`src/rtl/sigmoid_arbiter_if.sv`:
```
// Handshake bundle between the requesters, the sigmoid arbiter and the result consumer.
//   req_valid / req_data / req_ready : per-requester operand handshake
//                                      (requester i occupies req_data[i*DATA_WIDTH +: DATA_WIDTH])
//   out_valid / out_data / out_id / out_ready : result handshake, out_id names the source requester
//   acc_count : running count of accepted operands (16-bit, wraps)
// The master modport is the environment side; the slave modport is the arbiter itself.
interface sigmoid_arbiter_if #(
  parameter int DATA_WIDTH = 16,
  parameter int NUM_REQ    = 4,
  parameter int ID_WIDTH   = (NUM_REQ > 1) ? $clog2(NUM_REQ) : 1
);
  logic [NUM_REQ-1:0]            req_valid;
  logic [NUM_REQ*DATA_WIDTH-1:0] req_data;
  logic [NUM_REQ-1:0]            req_ready;
  logic                          out_valid;
  logic [DATA_WIDTH-1:0]         out_data;
  logic [ID_WIDTH-1:0]           out_id;
  logic                          out_ready;
  logic [15:0]                   acc_count;

  modport master (
    output req_valid, req_data, out_ready,
    input  req_ready, out_valid, out_data, out_id, acc_count
  );

  modport slave (
    input  req_valid, req_data, out_ready,
    output req_ready, out_valid, out_data, out_id, acc_count
  );
endinterface

```
`src/rtl/sigmoid_arbiter.sv`:
```
// Round-robin arbiter feeding a shared two-stage hard-sigmoid pipeline (Q8.8 in, Q8.8 out).
//   clk : rising-edge clock for all state
//   rst : asynchronous active-high reset, discards everything in flight
//   bus : sigmoid_arbiter_if slave modport
//         req_* : NUM_REQ operand ports, one-hot-or-zero grant on req_ready
//         out_* : result port driven straight from the S2 registers
//         acc_count : number of accepted operands
module sigmoid_arbiter #(
  parameter int DATA_WIDTH  = 16,
  parameter int FRACT_WIDTH = 8,
  parameter int NUM_REQ     = 4
) (
  input  logic             clk,
  input  logic             rst,
  sigmoid_arbiter_if.slave bus
);

  localparam int ID_WIDTH = (NUM_REQ > 1) ? $clog2(NUM_REQ) : 1;

  // Knee of the hard sigmoid (2.0 in Q format) and the saturated output (1.0).
  localparam logic signed [DATA_WIDTH+1:0] KNEE = (DATA_WIDTH+2)'(2 << FRACT_WIDTH);
  localparam logic [DATA_WIDTH-1:0]        ONE  = DATA_WIDTH'(1 << FRACT_WIDTH);

  logic                  s1_valid;
  logic [DATA_WIDTH-1:0] s1_data;
  logic [ID_WIDTH-1:0]   s1_id;
  logic                  s2_valid;
  logic [DATA_WIDTH-1:0] s2_data;
  logic [ID_WIDTH-1:0]   s2_id;
  logic [ID_WIDTH-1:0]   rr_ptr;
  logic [15:0]           acc_count;

  logic                  s2_adv;
  logic                  s1_adv;
  logic                  grant_found;
  logic [ID_WIDTH-1:0]   grant_id;
  logic [ID_WIDTH-1:0]   idx;
  logic                  transfer;

  // Sign-extend by two bits so x + 2.0 cannot overflow for any input.
  function automatic logic [DATA_WIDTH-1:0] hard_sigmoid(input logic [DATA_WIDTH-1:0] x);
    logic signed [DATA_WIDTH+1:0] xe;
    logic signed [DATA_WIDTH+1:0] sum;
    logic [DATA_WIDTH-1:0]        result;
    xe  = $signed({{2{x[DATA_WIDTH-1]}}, x});
    sum = xe + KNEE;
    if (xe < -KNEE)
      result = '0;
    else if (xe > KNEE)
      result = ONE;
    else
      result = DATA_WIDTH'(sum >>> 2);
    return result;
  endfunction

  assign s2_adv = !s2_valid || bus.out_ready;
  assign s1_adv = !s1_valid || s2_adv;

  // Pointer arithmetic wraps naturally because NUM_REQ is a power of two.
  always_comb begin
    grant_found = 1'b0;
    grant_id    = '0;
    idx         = '0;
    for (int k = 0; k < NUM_REQ; k++) begin
      idx = rr_ptr + ID_WIDTH'(k);
      if (!grant_found && bus.req_valid[idx]) begin
        grant_found = 1'b1;
        grant_id    = idx;
      end
    end
  end

  // Gated by rst so no grant is advertised while the pipeline is held in reset.
  assign transfer      = grant_found && s1_adv && !rst;
  assign bus.req_ready = transfer ? (NUM_REQ'(1) << grant_id) : '0;

  always_ff @(posedge clk or posedge rst) begin
    if (rst) begin
      s1_valid  <= 1'b0;
      s1_data   <= '0;
      s1_id     <= '0;
      s2_valid  <= 1'b0;
      s2_data   <= '0;
      s2_id     <= '0;
      rr_ptr    <= '0;
      acc_count <= '0;
    end else begin
      if (s1_adv) begin
        s1_valid <= transfer;
        if (transfer) begin
          s1_data   <= bus.req_data[grant_id*DATA_WIDTH +: DATA_WIDTH];
          s1_id     <= grant_id;
          rr_ptr    <= grant_id + ID_WIDTH'(1);
          acc_count <= acc_count + 16'd1;
        end
      end
      if (s2_adv) begin
        s2_valid <= s1_valid;
        s2_data  <= hard_sigmoid(s1_data);
        s2_id    <= s1_id;
      end
    end
  end

  assign bus.out_valid = s2_valid;
  assign bus.out_data  = s2_data;
  assign bus.out_id    = s2_id;
  assign bus.acc_count = acc_count;

endmodule

```
`src/flat_wrapper.sv`:
```
// flat-port wrapper written by rule: the top's interface ports become plain ports
module sigmoid_arbiter_flat 
#(
  parameter int DATA_WIDTH  = 16,
  parameter int FRACT_WIDTH = 8,
  parameter int NUM_REQ     = 4
)
  (clk, rst, bus_req_valid, bus_req_data, bus_out_ready, bus_req_ready, bus_out_valid, bus_out_data, bus_out_id, bus_acc_count);
  sigmoid_arbiter_if #(.DATA_WIDTH(DATA_WIDTH), .NUM_REQ(NUM_REQ)) bus_i ();
  input  logic clk;
  input  logic rst;
  input wire logic [$bits(bus_i.req_valid)-1:0] bus_req_valid;
  input wire logic [$bits(bus_i.req_data)-1:0] bus_req_data;
  input wire logic [$bits(bus_i.out_ready)-1:0] bus_out_ready;
  output wire logic [$bits(bus_i.req_ready)-1:0] bus_req_ready;
  output wire logic [$bits(bus_i.out_valid)-1:0] bus_out_valid;
  output wire logic [$bits(bus_i.out_data)-1:0] bus_out_data;
  output wire logic [$bits(bus_i.out_id)-1:0] bus_out_id;
  output wire logic [$bits(bus_i.acc_count)-1:0] bus_acc_count;
  assign bus_i.req_valid = bus_req_valid;
  assign bus_i.req_data = bus_req_data;
  assign bus_i.out_ready = bus_out_ready;
  assign bus_req_ready = bus_i.req_ready;
  assign bus_out_valid = bus_i.out_valid;
  assign bus_out_data = bus_i.out_data;
  assign bus_out_id = bus_i.out_id;
  assign bus_acc_count = bus_i.acc_count;
  sigmoid_arbiter #(.DATA_WIDTH(DATA_WIDTH), .FRACT_WIDTH(FRACT_WIDTH), .NUM_REQ(NUM_REQ)) u_core (.clk(clk), .rst(rst), .bus(bus_i));
endmodule
```
`config.mk`:
```
export PLATFORM = ihp-sg13g2
export DESIGN_NAME = sigmoid_arbiter_flat
export DESIGN_NICKNAME = d
export VERILOG_FILES = /design/src/rtl/sigmoid_arbiter_if.sv /design/src/rtl/sigmoid_arbiter.sv /design/src/flat_wrapper.sv
export SDC_FILE = /design/constraint.sdc
export NUM_CORES = 1
export LEC_CHECK = 0
export ABC_AREA = 1
export BUFFER_PORTS_ARGS = -buffer_cell sg13g2_buf_2
export CAP_MARGIN = 20
export CORE_MARGIN = 20
export CORE_UTILIZATION = 35
export CTS_CLUSTER_DIAMETER = 40
export CTS_CLUSTER_SIZE = 8
export DETAILED_ROUTE_END_ITERATION = 12
export SLEW_MARGIN = 20
export SYNTH_ARGS = -nofsm -noshare
export SYNTH_HDL_FRONTEND = slang
export SYNTH_SLANG_ARGS = --single-unit
```
`constraint.sdc`:
```
create_clock -name clk -period 1.7 [get_ports clk]
set_input_delay 0.255 -clock clk [delete_from_list [all_inputs] [get_ports clk]]
set_output_delay 0.255 -clock clk [all_outputs]
set_load 0.005 [all_outputs]
```
==> results of run 1 <==
[flip-flops by register name, indices dropped and copies added, names as in the netlist]
register	flops
u_core.bus.acc_count	16
u_core.bus.out_data	9
u_core.bus.out_id	2
u_core.bus.out_valid	1
u_core.rr_ptr	2
u_core.s1_data	16
u_core.s1_id	2
u_core.s1_valid	1
[cells in the mapped netlist (all sizes together)]
cell type,n
nand2,66
nand3,63
dfrbpq,49
nor2,49
nor2b,36
buf,23
inv,23
a21oi,14
o21ai,14
xnor2,11
nor3,9
nand2b,7
xor2,5
nand4,4
nor4,2
a21o,1
and2,1
and3,1
mux2,1
or2,1
tielo,1
[per-stage QoR]
stage / setup TNS, ns / power (uW) / utilization [%] / setup WS [ns]
finish: 0 / 5760 / 46.0 / 0.0745
global route: -0.291 / 6180 / 46.0 / -0.0494
CTS: 0 / 5430 / 44.3 / 0.00616
detailed placement: 0 / 4870 / 42.7 / 0.101
global placement: 0 / 4810 / 42.7 / 0.156
floorplan: 0 / 4190 / - / 0.380
[what timing repair did]
item,in CTS,in global routing
setup buffers,6,14
pin swaps,1,11
endpoints found under the hold margin,0,0
resized for setup,5,40
setup endpoints to repair,4,19
[cells by family (layout without fill, tap and decap cells)]
logic type | Yosys count | after routing | synth area share [%]
flip-flops | 49 | 49 | 44.9
other | 1 | 7 | 0.136
AO/OA/AOI/OAI | 29 | 29 | 5.39
AND/OR/NAND/NOR | 239 | 239 | 37.6
XOR/XNOR | 16 | 16 | 4.34
multiplexers | 1 | 1 | 0.339
buffers and inverters | 46 | 199 | 7.36
[power by group]
part	internal, uW	total, uW	switching (uW)
clock network	207	459	252
logic	1340	2930	1590
registers	2170	2360	197
total	3720	5760	2040
[cell type report]
type	count	area share, %
multi-input combinational	285	38.7
tie	7	0.740
timing repair buffer	160	21.2
clock inverter	7	0.555
sequential	49	35.0
clock buffer	9	1.90
inverter	23	1.90
[per-layer routing]
layer	global-route usage (%)	part of all wire, %	vias up
Metal1	-	-	1582
Metal2	13.9	48	1280
Metal3	11.4	51	42
Metal4	0	1.3	0
Metal5	0	0	-
[layout by cell type, fill, tap and decap left out, drive strengths merged]
cell type and n:
xor2 5, buf 169, inv 30, nor2b 36, o21ai 14, nand3 63
nor3 9, a21o 1, nand2b 7, nor4 2, nor2 49, and2 1
nand4 4, and3 1, a21oi 14, nand2 66, tielo 7, dfrbpq 49
mux2 1, or2 1, xnor2 11
[worst register-to-register path: stages (launching register included)]
cell,delay [ns]
dfrbpq_2,0.22
buf_8,0.09
nor2_2,0.10
inv_2,0.04
nand2_2,0.03
nand2_2,0.06
nor2_2,0.08
nand2_2,0.06
nand3_1,0.06
nand2_2,0.10
buf_2,0.13
nor2_2,0.14
buf_1,0.16
a21oi_2,0.07
nor2b_1,0.08
nor2_1,0.05
[final timing paths]
| check | start | end | cells after the start |
|---|---|---|---|
| max | u_core.rr_ptr[0]$_DFFE_PP0P_ | bus_req_ready[0] | 11 |
| min | rst | u_core.s1_valid$_DFFE_PP0P_ | 4 |
| max reg2reg | u_core.rr_ptr[0]$_DFFE_PP0P_ | u_core.s1_data[12]$_DFFE_PP0P_ | 15 |
| min reg2reg | u_core.bus.acc_count[15]$_DFFE_PP0P_ | u_core.bus.acc_count[15]$_DFFE_PP0P_ | 1 |
| max in group asynchronous | rst | u_core.bus.acc_count[6]$_DFFE_PP0P_ | 4 |
| min in group asynchronous | rst | u_core.bus.out_data[1]$_DFFE_PP0P_ | 2 |
==> implementation parameters, run 1 <==
Parameter                              Value

Place
  Quantity of I/O buffers inserted on ports ... 102
  Routability-driven placement congestion ratio ... 0.594
  Cell Count Post-Placement ... 505
  HPWL reported at the end of detailed placement ... 10300 um
  Dpl cell area ... 0.00637 sq mm

Critical path
  Critical Path Start Type ... flop
  Cell with the biggest individual delay on the critical path ... dfrbpq_2
  Worst Path Max Fanout ... 8
  WS Path Type ... reg2out
  Crit. End Element ... output port
  Stage delay of the slowest cell on the critical path ... 0.23 ns
  Cells along the critical path ... buf_8 > nand2_1 > nand2_1 > nor2_2 > o21ai_1 > nand2_1 > nor2b_2 > buf_1 > nand2_2 > nor2_2 > buf_2
  Signal arrival time at the worst endpoint ... 1.37 ns
  Worst path required time ... 1.44 ns
  Buf/Inv on CP ... 3
  Crit-path leading delay family ... simple AND/OR/NAND/NOR gates
  Setup slack of the most critical reg-to-reg path ... 0.12 ns
  Most Frequent Cell on Critical Path ... nand2_1

Yosys
  Mapped Cells ... 381
  Number of distinct standard cells referenced by the synthesized netlist ... 30
  Post-synthesis average cell area ... 14.0 sq um
  Portion of synthesized cell area occupied by the leading cell type ... 44.9%
  Sequential-to-total area share from yosys stat ... 44.9%
  Count of yosys warnings during synthesis ... 1
  Main area contributors after synthesis ... dfrbpq_1 45%, nand3_1 11%, nand2_1 8.7%, nor2_1 6.1%, nor2b_1 5.8%
  Synth Cell Area ... 0.00535 sq mm
  Number of synthesized register bits ... 49
  Cell taking the most area after synthesis ... dfrbpq_1

Route
  Metal3 Wirelength ... 6430 um
  First drt pass iteration count ... 4
  Total Metal4 wirelength after detailed routing ... 163 um
  Iteration-0 DRC count of the detailed router ... 142
  DRT Metal2 WL ... 6040 um
  Number of vias per cell ... 5.38
  DRC violation count after routing ... 0
  Count of nets left with antenna violations after detail routing ... 0
  Aggregate routed wire length ... 12600 um
  Vias after detailed routing ... 2904
  Per-cell routed wire length ... 23.4 um

Timing
  Final hold violation count ... 0
  Period Utilization, post-route ... 95.6%
  Final count of pins violating max slew ... 0
  Clock skew ... 0.00385 ns
  Slew Limit Headroom ... 88.0%
  Setup repair after global routing missed its margin ... yes
  Setup Viol. Count Final ... 0
  Number of max-fanout violations in the final report ... 0
  Worst Hold Margin ... 0.275 ns
  FMAX ... 615 MHz
  Slew at the pin closest to its max-slew limit ... 0.301 ns
  Period minus WS final ... 1.63 ns

Run
  Max-cap violation count ... 0

Floorplan
  Die extent in y ... 164 um
  Number of placed I/O pins ... 110
  Total die area ... 0.0268 sq mm
  Core region area ... 0.0149 sq mm
  Initial core utilization ... 35.9%
  Tap cells ... 0
  Row cnt ... 32
  Floorplan die width ... 164 um

Power and ir drop
  Pleak ... 0.532 uW
  Maximum vdd drop ... 7.13 mV
  Power per cell area ... 838 mW/mm^2

Finish
  NumNets Final ... 606
  Filler Cells Inserted ... 955
  Footprint of the multi-input gates ... 0.00266 sq mm
  Post-route insts no fill ... 540
  Proportion of layout cells with a drive suffix above 1 ... 32.2%
  Final cell area excluding filler cells ... 0.00687 sq mm
  Ant. Diodes ... 0
  Sequential Area ... 0.00240 sq mm
  Area Overhead vs Synth ... 28.3%

Clocking
  Clock transition at the registers of the reported paths ... 0.05 ns
  CTS sink count ... 49
  CTS Root Buffer Type ... buf_4
  CTS H-tree depth ... 3
  Worst-case clock buffer depth ... 2
  Clock latency on the worst-skew pair ... 0.23 ns
  Hold-fix buffers, CTS ... 0
  CTS tree ... done
  Clock buffers created by TritonCTS ... 9

Global route
  Total grt overflow ... 0
  Largest net degree at the start of global routing ... 9
  Number of global-route vias before repair ... 3073
  Aggregate global-route resource usage ... 6.25%
  Wire length of the first global-routing pass ... 19000 um
  Number of antenna violations at the first check in global routing ... 0

Worst hold path
  Class of the tightest hold or removal check ... in2reg

Status
  Result of the run ... completed
Note: power is estimated with default switching activity, not from simulation.
==> inputs of run 2 (changes only) <==
==> constraint.sdc (replaced) <==
create_clock -name clk -period 1.8 [get_ports clk]
set_input_delay 0.27 -clock clk [delete_from_list [all_inputs] [get_ports clk]]
set_output_delay 0.27 -clock clk [all_outputs]
set_load 0.005 [all_outputs]
==> run 2 against run 1 <==
Die area stayed put. Clock-buffer cell count unchanged. Clock skew grew 0.0022 ns. Global-route usage rose by 0.056 points. Critical endpoint is now bus_req_ready[2].
==> implementation parameters, run 2 (same netlist as run 1, synthesis figures left out) <==
Parameter                              Value

Status
  Result of the run ... completed (unchanged)

Route
  Iteration-0 DRC count of the detailed router ... 127 (was 142)
  Number of vias per cell ... 5.39 (was 5.38)
  Count of nets left with antenna violations after detail routing ... 0 (unchanged)
  First drt pass iteration count ... 5 (was 4)
  Aggregate routed wire length ... 12300 um (was 12600 um)
  Vias after detailed routing ... 2853 (was 2904)
  Per-cell routed wire length ... 23.3 um (was 23.4 um)
  DRC violation count after routing ... 0 (unchanged)

Critical path
  Critical Path Start Type ... flop (unchanged)
  Buf/Inv on CP ... 3 (unchanged)
  Worst path required time ... 1.53 ns (was 1.44 ns)
  Stage delay of the slowest cell on the critical path ... 0.21 ns (was 0.23 ns)
  Crit-path leading delay family ... simple AND/OR/NAND/NOR gates (unchanged)
  WS Path Type ... reg2out (unchanged)
  Worst Path Max Fanout ... 4 (was 8)
  Crit. End Element ... output port (unchanged)
  Cells along the critical path ... buf_1 > xnor2_1 > nor2_1 > nor2_2 > nand2_1 > nor2b_1 > nor2b_2 > nor2_1 > inv_1 > nor2_2 > buf_2 (was buf_8 > nand2_1 > nand2_1 > nor2_2 > o21ai_1 > nand2_1 > nor2b_2 > buf_1 > nand2_2 > nor2_2 > buf_2)
  Cell with the biggest individual delay on the critical path ... dfrbpq_2 (unchanged)
  Signal arrival time at the worst endpoint ... 1.41 ns (was 1.37 ns)

Timing
  Worst Hold Margin ... 0.291 ns (was 0.275 ns)
  FMAX ... 597 MHz
  Clock skew ... 0.00606 ns (was 0.00385 ns)
  Number of max-fanout violations in the final report ... 0 (unchanged)
  Period minus WS final ... 1.68 ns
  Setup repair after global routing missed its margin ... yes (unchanged)
  Period Utilization, post-route ... 93.1%
  Slew Limit Headroom ... 87.2% (was 88.0%)
  Final hold violation count ... 0 (unchanged)
  Final count of pins violating max slew ... 0 (unchanged)
  Setup Viol. Count Final ... 0 (unchanged)
  Slew at the pin closest to its max-slew limit ... 0.320 ns (was 0.301 ns)

Floorplan
  Die extent in y ... 164 um (unchanged)
  Row cnt ... 32 (unchanged)
  Number of placed I/O pins ... 110 (unchanged)
  Initial core utilization ... 35.9% (unchanged)
  Floorplan die width ... 164 um (unchanged)
  Total die area ... 0.0268 sq mm (unchanged)
  Tap cells ... 0 (unchanged)
  Core region area ... 0.0149 sq mm (unchanged)

Global route
  Largest net degree at the start of global routing ... 9 (unchanged)
  Wire length of the first global-routing pass ... 19000 um (about the same)
  Aggregate global-route resource usage ... 6.31% (was 6.25%)
  Total grt overflow ... 0 (unchanged)
  Number of antenna violations at the first check in global routing ... 0 (unchanged)
  Number of global-route vias before repair ... 3130 (was 3073)

Finish
  Ant. Diodes ... 0 (unchanged)
  Proportion of layout cells with a drive suffix above 1 ... 28.7% (was 32.2%)
  Most common cell after layout, fill and taps aside ... buf_2 (unchanged)
  Filler Cells Inserted ... 949 (was 955)
  Commonest cells after routing, fill and taps aside ... 111 x buf_2, 63 x nand3_1, 61 x nand2_1 (was 113 x buf_2, 63 x nand3_1, 53 x nand2_1)
  Utilization after layout ... 45.0% (was 46.0%)
  NumNets Final ... 595 (was 606)
  Area Overhead vs Synth ... 25.4% (was 28.3%)

Clocking
  Clock buffers created by TritonCTS ... 9 (unchanged)
  Clock transition at the registers of the reported paths ... 0.05 ns (about the same)
  CTS H-tree depth ... 3 (unchanged)
  CTS sink count ... 49 (unchanged)
  Worst-case clock buffer depth ... 2 (unchanged)
  CTS tree ... done (unchanged)
  CTS Root Buffer Type ... buf_4 (unchanged)
  Clock latency on the worst-skew pair ... 0.23 ns (about the same)

Worst hold path
  Class of the tightest hold or removal check ... reg2reg (was in2reg)

Run
  Max-cap violation count ... 0 (unchanged)

Power and ir drop
  Pleak ... 0.542 uW (was 0.532 uW)
  Maximum vdd drop ... 7.91 mV (was 7.13 mV)
  Power per cell area ... 775 mW/mm^2 (was 838 mW/mm^2)

Place
  Quantity of I/O buffers inserted on ports ... 102 (unchanged)
  Routability-driven placement congestion ratio ... 0.594 (about the same)
  HPWL reported at the end of detailed placement ... 10200 um (was 10300 um)
## run 2: per-layer routing
metal	vias up	wire length [um]	track usage, %
Metal5	-	16	0
Metal4	7	118	0
Metal3	38	6350	11.9
Metal2	1252	5850	13.4
Metal1	1556	-	-
## run 2: power by group
| group | switching (uW) | internal, uW | total, uW |
|---|---|---|---|
| Sequential | 197 | 2050 | 2240 |
| Combinational | 1390 | 1130 | 2520 |
| Clock | 236 | 196 | 433 |
| Total | 1830 | 3370 | 5200 |
## run 2: final cells by class
cell class | count | area (sq um) | area share (%)
Clock buffer | 9 | 131 | 1.95
Sequential cell | 49 | 2400 | 35.8
Inverter | 23 | 127 | 1.89
Timing Repair Buffer | 149 | 1360 | 20.3
Tie cell | 7 | 50.8 | 0.757
Clock inverter | 7 | 38.1 | 0.568
Multi-Input combinational cell | 285 | 2600 | 38.7
## run 2: stage by stage
| step | power (uW) | cell area [sq um] | std cells | setup slack, ns | setup TNS (ns) |
|---|---|---|---|---|---|
| CTS | 5100 | 6600 | 522 | 0.0298 | 0 |
| global route | 5620 | 6710 | 529 | -0.0200 | -0.0424 |
| floorplan | 3960 | 5390 | 387 | 0.465 | 0 |
| global placement | 4560 | 6380 | 502 | 0.112 | 0 |
| detailed placement | 4590 | 6380 | 502 | 0.0724 | 0 |
| finish | 5200 | 6710 | 529 | 0.125 | 0 |
## run 2: repair_timing
| item | 4_1_cts | 5_1_grt |
|---|---|---|
| setup buffers | 4 | 7 |
| resized for setup | 5 | 15 |
| pin swaps | 1 | 2 |
| hold buffers | 0 | 0 |
| setup endpoints to repair | 4 | 18 |
| cloned | 0 | 0 |
## run 2: final timing paths
path / slack (ns) / to / startpoint / depth (start not counted)
max in group asynchronous: 0.95 / u_core.bus.acc_count[0]$_DFFE_PP0P_ / rst / 4
min in group asynchronous: 0.38 / u_core.s1_data[4]$_DFFE_PP0P_ / rst / 2
worst min-delay path: 0.29 / u_core.bus.out_data[5]$_DFFE_PP0P_ / u_core.bus.out_data[5]$_DFFE_PP0P_ / 2
worst max-delay path: 0.12 / bus_req_ready[2] / u_core.rr_ptr[0]$_DFFE_PP0P_ / 11
worst min register to register: 0.29 / u_core.bus.out_data[5]$_DFFE_PP0P_ / u_core.bus.out_data[5]$_DFFE_PP0P_ / 2
worst max register to register: 0.17 / u_core.s1_data[12]$_DFFE_PP0P_ / u_core.rr_ptr[0]$_DFFE_PP0P_ / 14
## run 2: tightest hold or removal path, delay by kind of cell (launching register included)
family             cells  cell delay [ns]
DFF                    1             0.18
and+or+nand+nor        1             0.04
AOI/OAI and AO/OA      1             0.04
==> inputs of run 3 (changes only) <==
--- a/config.mk
+++ b/config.mk
@@ -13,6 +13,8 @@
 export CTS_CLUSTER_DIAMETER = 40
 export CTS_CLUSTER_SIZE = 8
 export DETAILED_ROUTE_END_ITERATION = 12
+export MAX_ROUTING_LAYER = Metal4
+export PLACE_DENSITY = 0.64
 export SLEW_MARGIN = 20
 export SYNTH_ARGS = -nofsm -noshare
 export SYNTH_HDL_FRONTEND = slang
==> run 3 against run 2 <==
Register-to-register slack got worse by 0.03 ns. Flip-flop and latch count did not move. Combinational power is 2% lower. Sequential power barely moved. Global-route usage grew 2.6 points. Via count up 0.18%. Largest power group unchanged.
==> implementation parameters, run 3 (same netlist as run 1, synthesis figures left out) <==
Parameter                              Value

Status
  Result of the run ... completed (unchanged)

Timing
  Period minus WS final ... 1.66 ns (was 1.68 ns)
  Number of max-fanout violations in the final report ... 0 (unchanged)
  Slew at the pin closest to its max-slew limit ... 0.336 ns (was 0.320 ns)
  Slew Limit Headroom ... 86.6% (was 87.2%)
  FMAX ... 602 MHz (was 597 MHz)
  Final hold violation count ... 0 (unchanged)
  Worst Hold Margin ... 0.266 ns (was 0.291 ns)
  Period Utilization, post-route ... 92.3% (was 93.1%)
  Clock skew ... 0.00539 ns (was 0.00606 ns)
  Setup Viol. Count Final ... 0 (unchanged)
  Final count of pins violating max slew ... 0 (unchanged)
  Setup repair after global routing missed its margin ... yes (unchanged)

Finish
  Sequential Area ... 0.00240 sq mm (about the same)
  Filler Cells Inserted ... 941 (was 949)
  Footprint of the multi-input gates ... 0.00257 sq mm (was 0.00260 sq mm)
  Proportion of layout cells with a drive suffix above 1 ... 25.8% (was 28.7%)
  Ant. Diodes ... 0 (unchanged)
  Commonest cells after routing, fill and taps aside ... 105 x buf_2, 64 x nand2_1, 63 x nand3_1 (was 111 x buf_2, 63 x nand3_1, 61 x nand2_1)
  Most common cell after layout, fill and taps aside ... buf_2 (unchanged)
  Utilization after layout ... 44.7% (was 45.0%)
  NumNets Final ... 598 (was 595)
  Final cell area excluding filler cells ... 0.00666 sq mm (was 0.00671 sq mm)
  Area Overhead vs Synth ... 24.6% (was 25.4%)

Critical path
  Cells along the critical path ... xnor2_1 > buf_1 > buf_1 > nand4_1 > nand2_1 > nor2b_2 > nor3_2 > buf_2 (was buf_1 > xnor2_1 > nor2_1 > nor2_2 > nand2_1 > nor2b_1 > nor2b_2 > nor2_1 > inv_1 > nor2_2 > buf_2)
  Worst path required time ... 1.53 ns (about the same)
  Endpoint of the worst setup timing path ... bus_req_ready[3] (was bus_req_ready[2])
  Worst path depth ... 8 (was 11)
  Critical Path Start Type ... flop (unchanged)
  Buf/Inv on CP ... 3 (unchanged)
  WS Path Type ... reg2out (unchanged)
  Crit-path leading delay family ... simple AND/OR/NAND/NOR gates (unchanged)
  Setup slack of the most critical reg-to-reg path ... 0.14 ns (was 0.17 ns)
  Crit. End Element ... output port (unchanged)
  Most Frequent Cell on Critical Path ... buf_1
  Cell with the biggest individual delay on the critical path ... dfrbpq_1 (was dfrbpq_2)
  R2R cell count ... 11 (was 14)
  Worst Path Max Fanout ... 6 (was 4)
  Beginning of the worst register-to-register path ... u_core.rr_ptr[1]$_DFFE_PP0P_ (was u_core.rr_ptr[0]$_DFFE_PP0P_)
  Signal arrival time at the worst endpoint ... 1.39 ns (was 1.41 ns)
  Stage delay of the slowest cell on the critical path ... 0.27 ns (was 0.21 ns)
  First element of the critical path ... u_core.rr_ptr[1]$_DFFE_PP0P_ (was u_core.rr_ptr[0]$_DFFE_PP0P_)
  Reg-to-reg critical path endpoint ... u_core.s1_data[6]$_DFFE_PP0P_ (was u_core.s1_data[12]$_DFFE_PP0P_)

Clocking
  CTS Root Buffer Type ... buf_4 (unchanged)
  Clock latency on the worst-skew pair ... 0.23 ns (about the same)
  CTS tree ... done (unchanged)
  Clock transition at the registers of the reported paths ... 0.05 ns (about the same)
  CTS H-tree depth ... 3 (unchanged)
  Hold-fix buffers, CTS ... 0 (unchanged)
  Worst-case clock buffer depth ... 2 (unchanged)
  Clock buffers created by TritonCTS ... 9 (unchanged)
  CTS sink count ... 49 (unchanged)

Power and ir drop
  Power per cell area ... 772 mW/mm^2 (was 775 mW/mm^2)
  Maximum vdd drop ... 7.77 mV (was 7.91 mV)
  Pleak ... 0.548 uW (was 0.542 uW)

Route
  DRC violation count after routing ... 0 (unchanged)
  Aggregate routed wire length ... 12600 um (was 12300 um)
  Count of nets left with antenna violations after detail routing ... 0 (unchanged)
  Iteration-0 DRC count of the detailed router ... 100 (was 127)
  Number of vias per cell ... 5.37 (was 5.39)
  Per-cell routed wire length ... 23.6 um (was 23.3 um)
  Vias after detailed routing ... 2858 (was 2853)
  First drt pass iteration count ... 4 (was 5)

Global route
  Number of global-route vias before repair ... 3087 (was 3130)
  Number of antenna violations at the first check in global routing ... 0 (unchanged)
  Wire length of the first global-routing pass ... 19500 um (was 19000 um)
  Total grt overflow ... 0 (unchanged)
  Aggregate global-route resource usage ... 8.91% (was 6.31%)
  Largest net degree at the start of global routing ... 9 (unchanged)

Floorplan
  Initial core utilization ... 35.9% (unchanged)
  Number of placed I/O pins ... 110 (unchanged)
  Core region area ... 0.0149 sq mm (unchanged)
  Die extent in y ... 164 um (unchanged)
  Row cnt ... 32 (unchanged)
  Floorplan die width ... 164 um (unchanged)
  Total die area ... 0.0268 sq mm (unchanged)
  Tap cells ... 0 (unchanged)

Place
  HPWL reported at the end of detailed placement ... 10500 um (was 10200 um)
  Quantity of I/O buffers inserted on ports ... 102 (unchanged)
  Dpl cell area ... 0.00636 sq mm (was 0.00638 sq mm)
  Routability-driven placement congestion ratio ... 0.747 (was 0.594)

Worst hold path
  Startpoint of the tightest hold check path ... bus_out_ready (was u_core.bus.out_data[5]$_DFFE_PP0P_)
  Class of the tightest hold or removal check ... in2reg (was reg2reg)
  Hold path depth ... 4 (was 2)

Run
  Max-cap violation count ... 0 (unchanged)
## run 3: cell types whose count changed in the layout (fill, tap and decap cells not counted)
cell	delta
buf_1	+11
dfrbpq_2	-1
buf_2	-6
nand2_1	+3
buf_8	-2
nor2_2	-3
nand2_2	-3
dfrbpq_1	+1
nor2_1	+3
## run 3: stage by stage
step	setup TNS, ns	power [uW]	setup slack [ns]	cells
after floorplan	0	3960	0.465	387
after global placement	0	4530	0.173	504
after detailed placement	0	4570	0.103	504
after CTS	0	5030	0.00440	520
after global routing	-0.0602	5540	-0.0236	532
final	0	5140	0.139	532
## run 3: what timing repair did
action | 4_1_cts | 5_1_grt
endpoints found under the setup margin | 2 | 16
gates resized for setup | 4 | 4
cloned | 0 | 0
setup buffers | 0 | 12
pin swaps | 0 | 2
## run 3: where the power goes
part,internal (uW),switching [uW],total (uW)
Combinational,1080,1390,2470
Clock,196,240,436
Sequential,2040,192,2240
## run 3: how the worst min path moves through the flow
stage                                            to  slack (ns)
3_3_place_gp   u_core.bus.acc_count[15]$_DFFE_PP0P_        0.27
2_1_floorplan  u_core.bus.acc_count[15]$_DFFE_PP0P_        0.27
4_1_cts            u_core.bus.out_id[0]$_DFFE_PP0P_        0.27
5_1_grt            u_core.bus.out_id[0]$_DFFE_PP0P_        0.28
6_report           u_core.bus.out_id[0]$_DFFE_PP0P_        0.27
3_5_place_dp   u_core.bus.acc_count[15]$_DFFE_PP0P_        0.27
## run 3: final cells by class
type,count,share of cell area (%)
sequential,49,36.0
multi-input combinational,285,38.6
timing repair buffer,152,20.1
inverter,23,1.91
clock inverter,7,0.572
clock buffer,9,1.96
tie,7,0.762
## run 3: worst min-delay path: cells and delay by family
kind,cells,cell delay (ns)
buffers and inverters,1,0.05
and+or+nand+nor,2,0.10
AOI/OAI and AO/OA,1,0.04
## run 3: per-layer routing
| metal | up-vias | global-route usage, % | routed length [um] |
|---|---|---|---|
| Metal1 | 1561 | - | - |
| Metal2 | 1261 | 15.2 | 6300 |
| Metal5 | - | - | 0 |
| Metal3 | 36 | 10.9 | 6120 |
| Metal4 | 0 | 0.0172 | 160 |
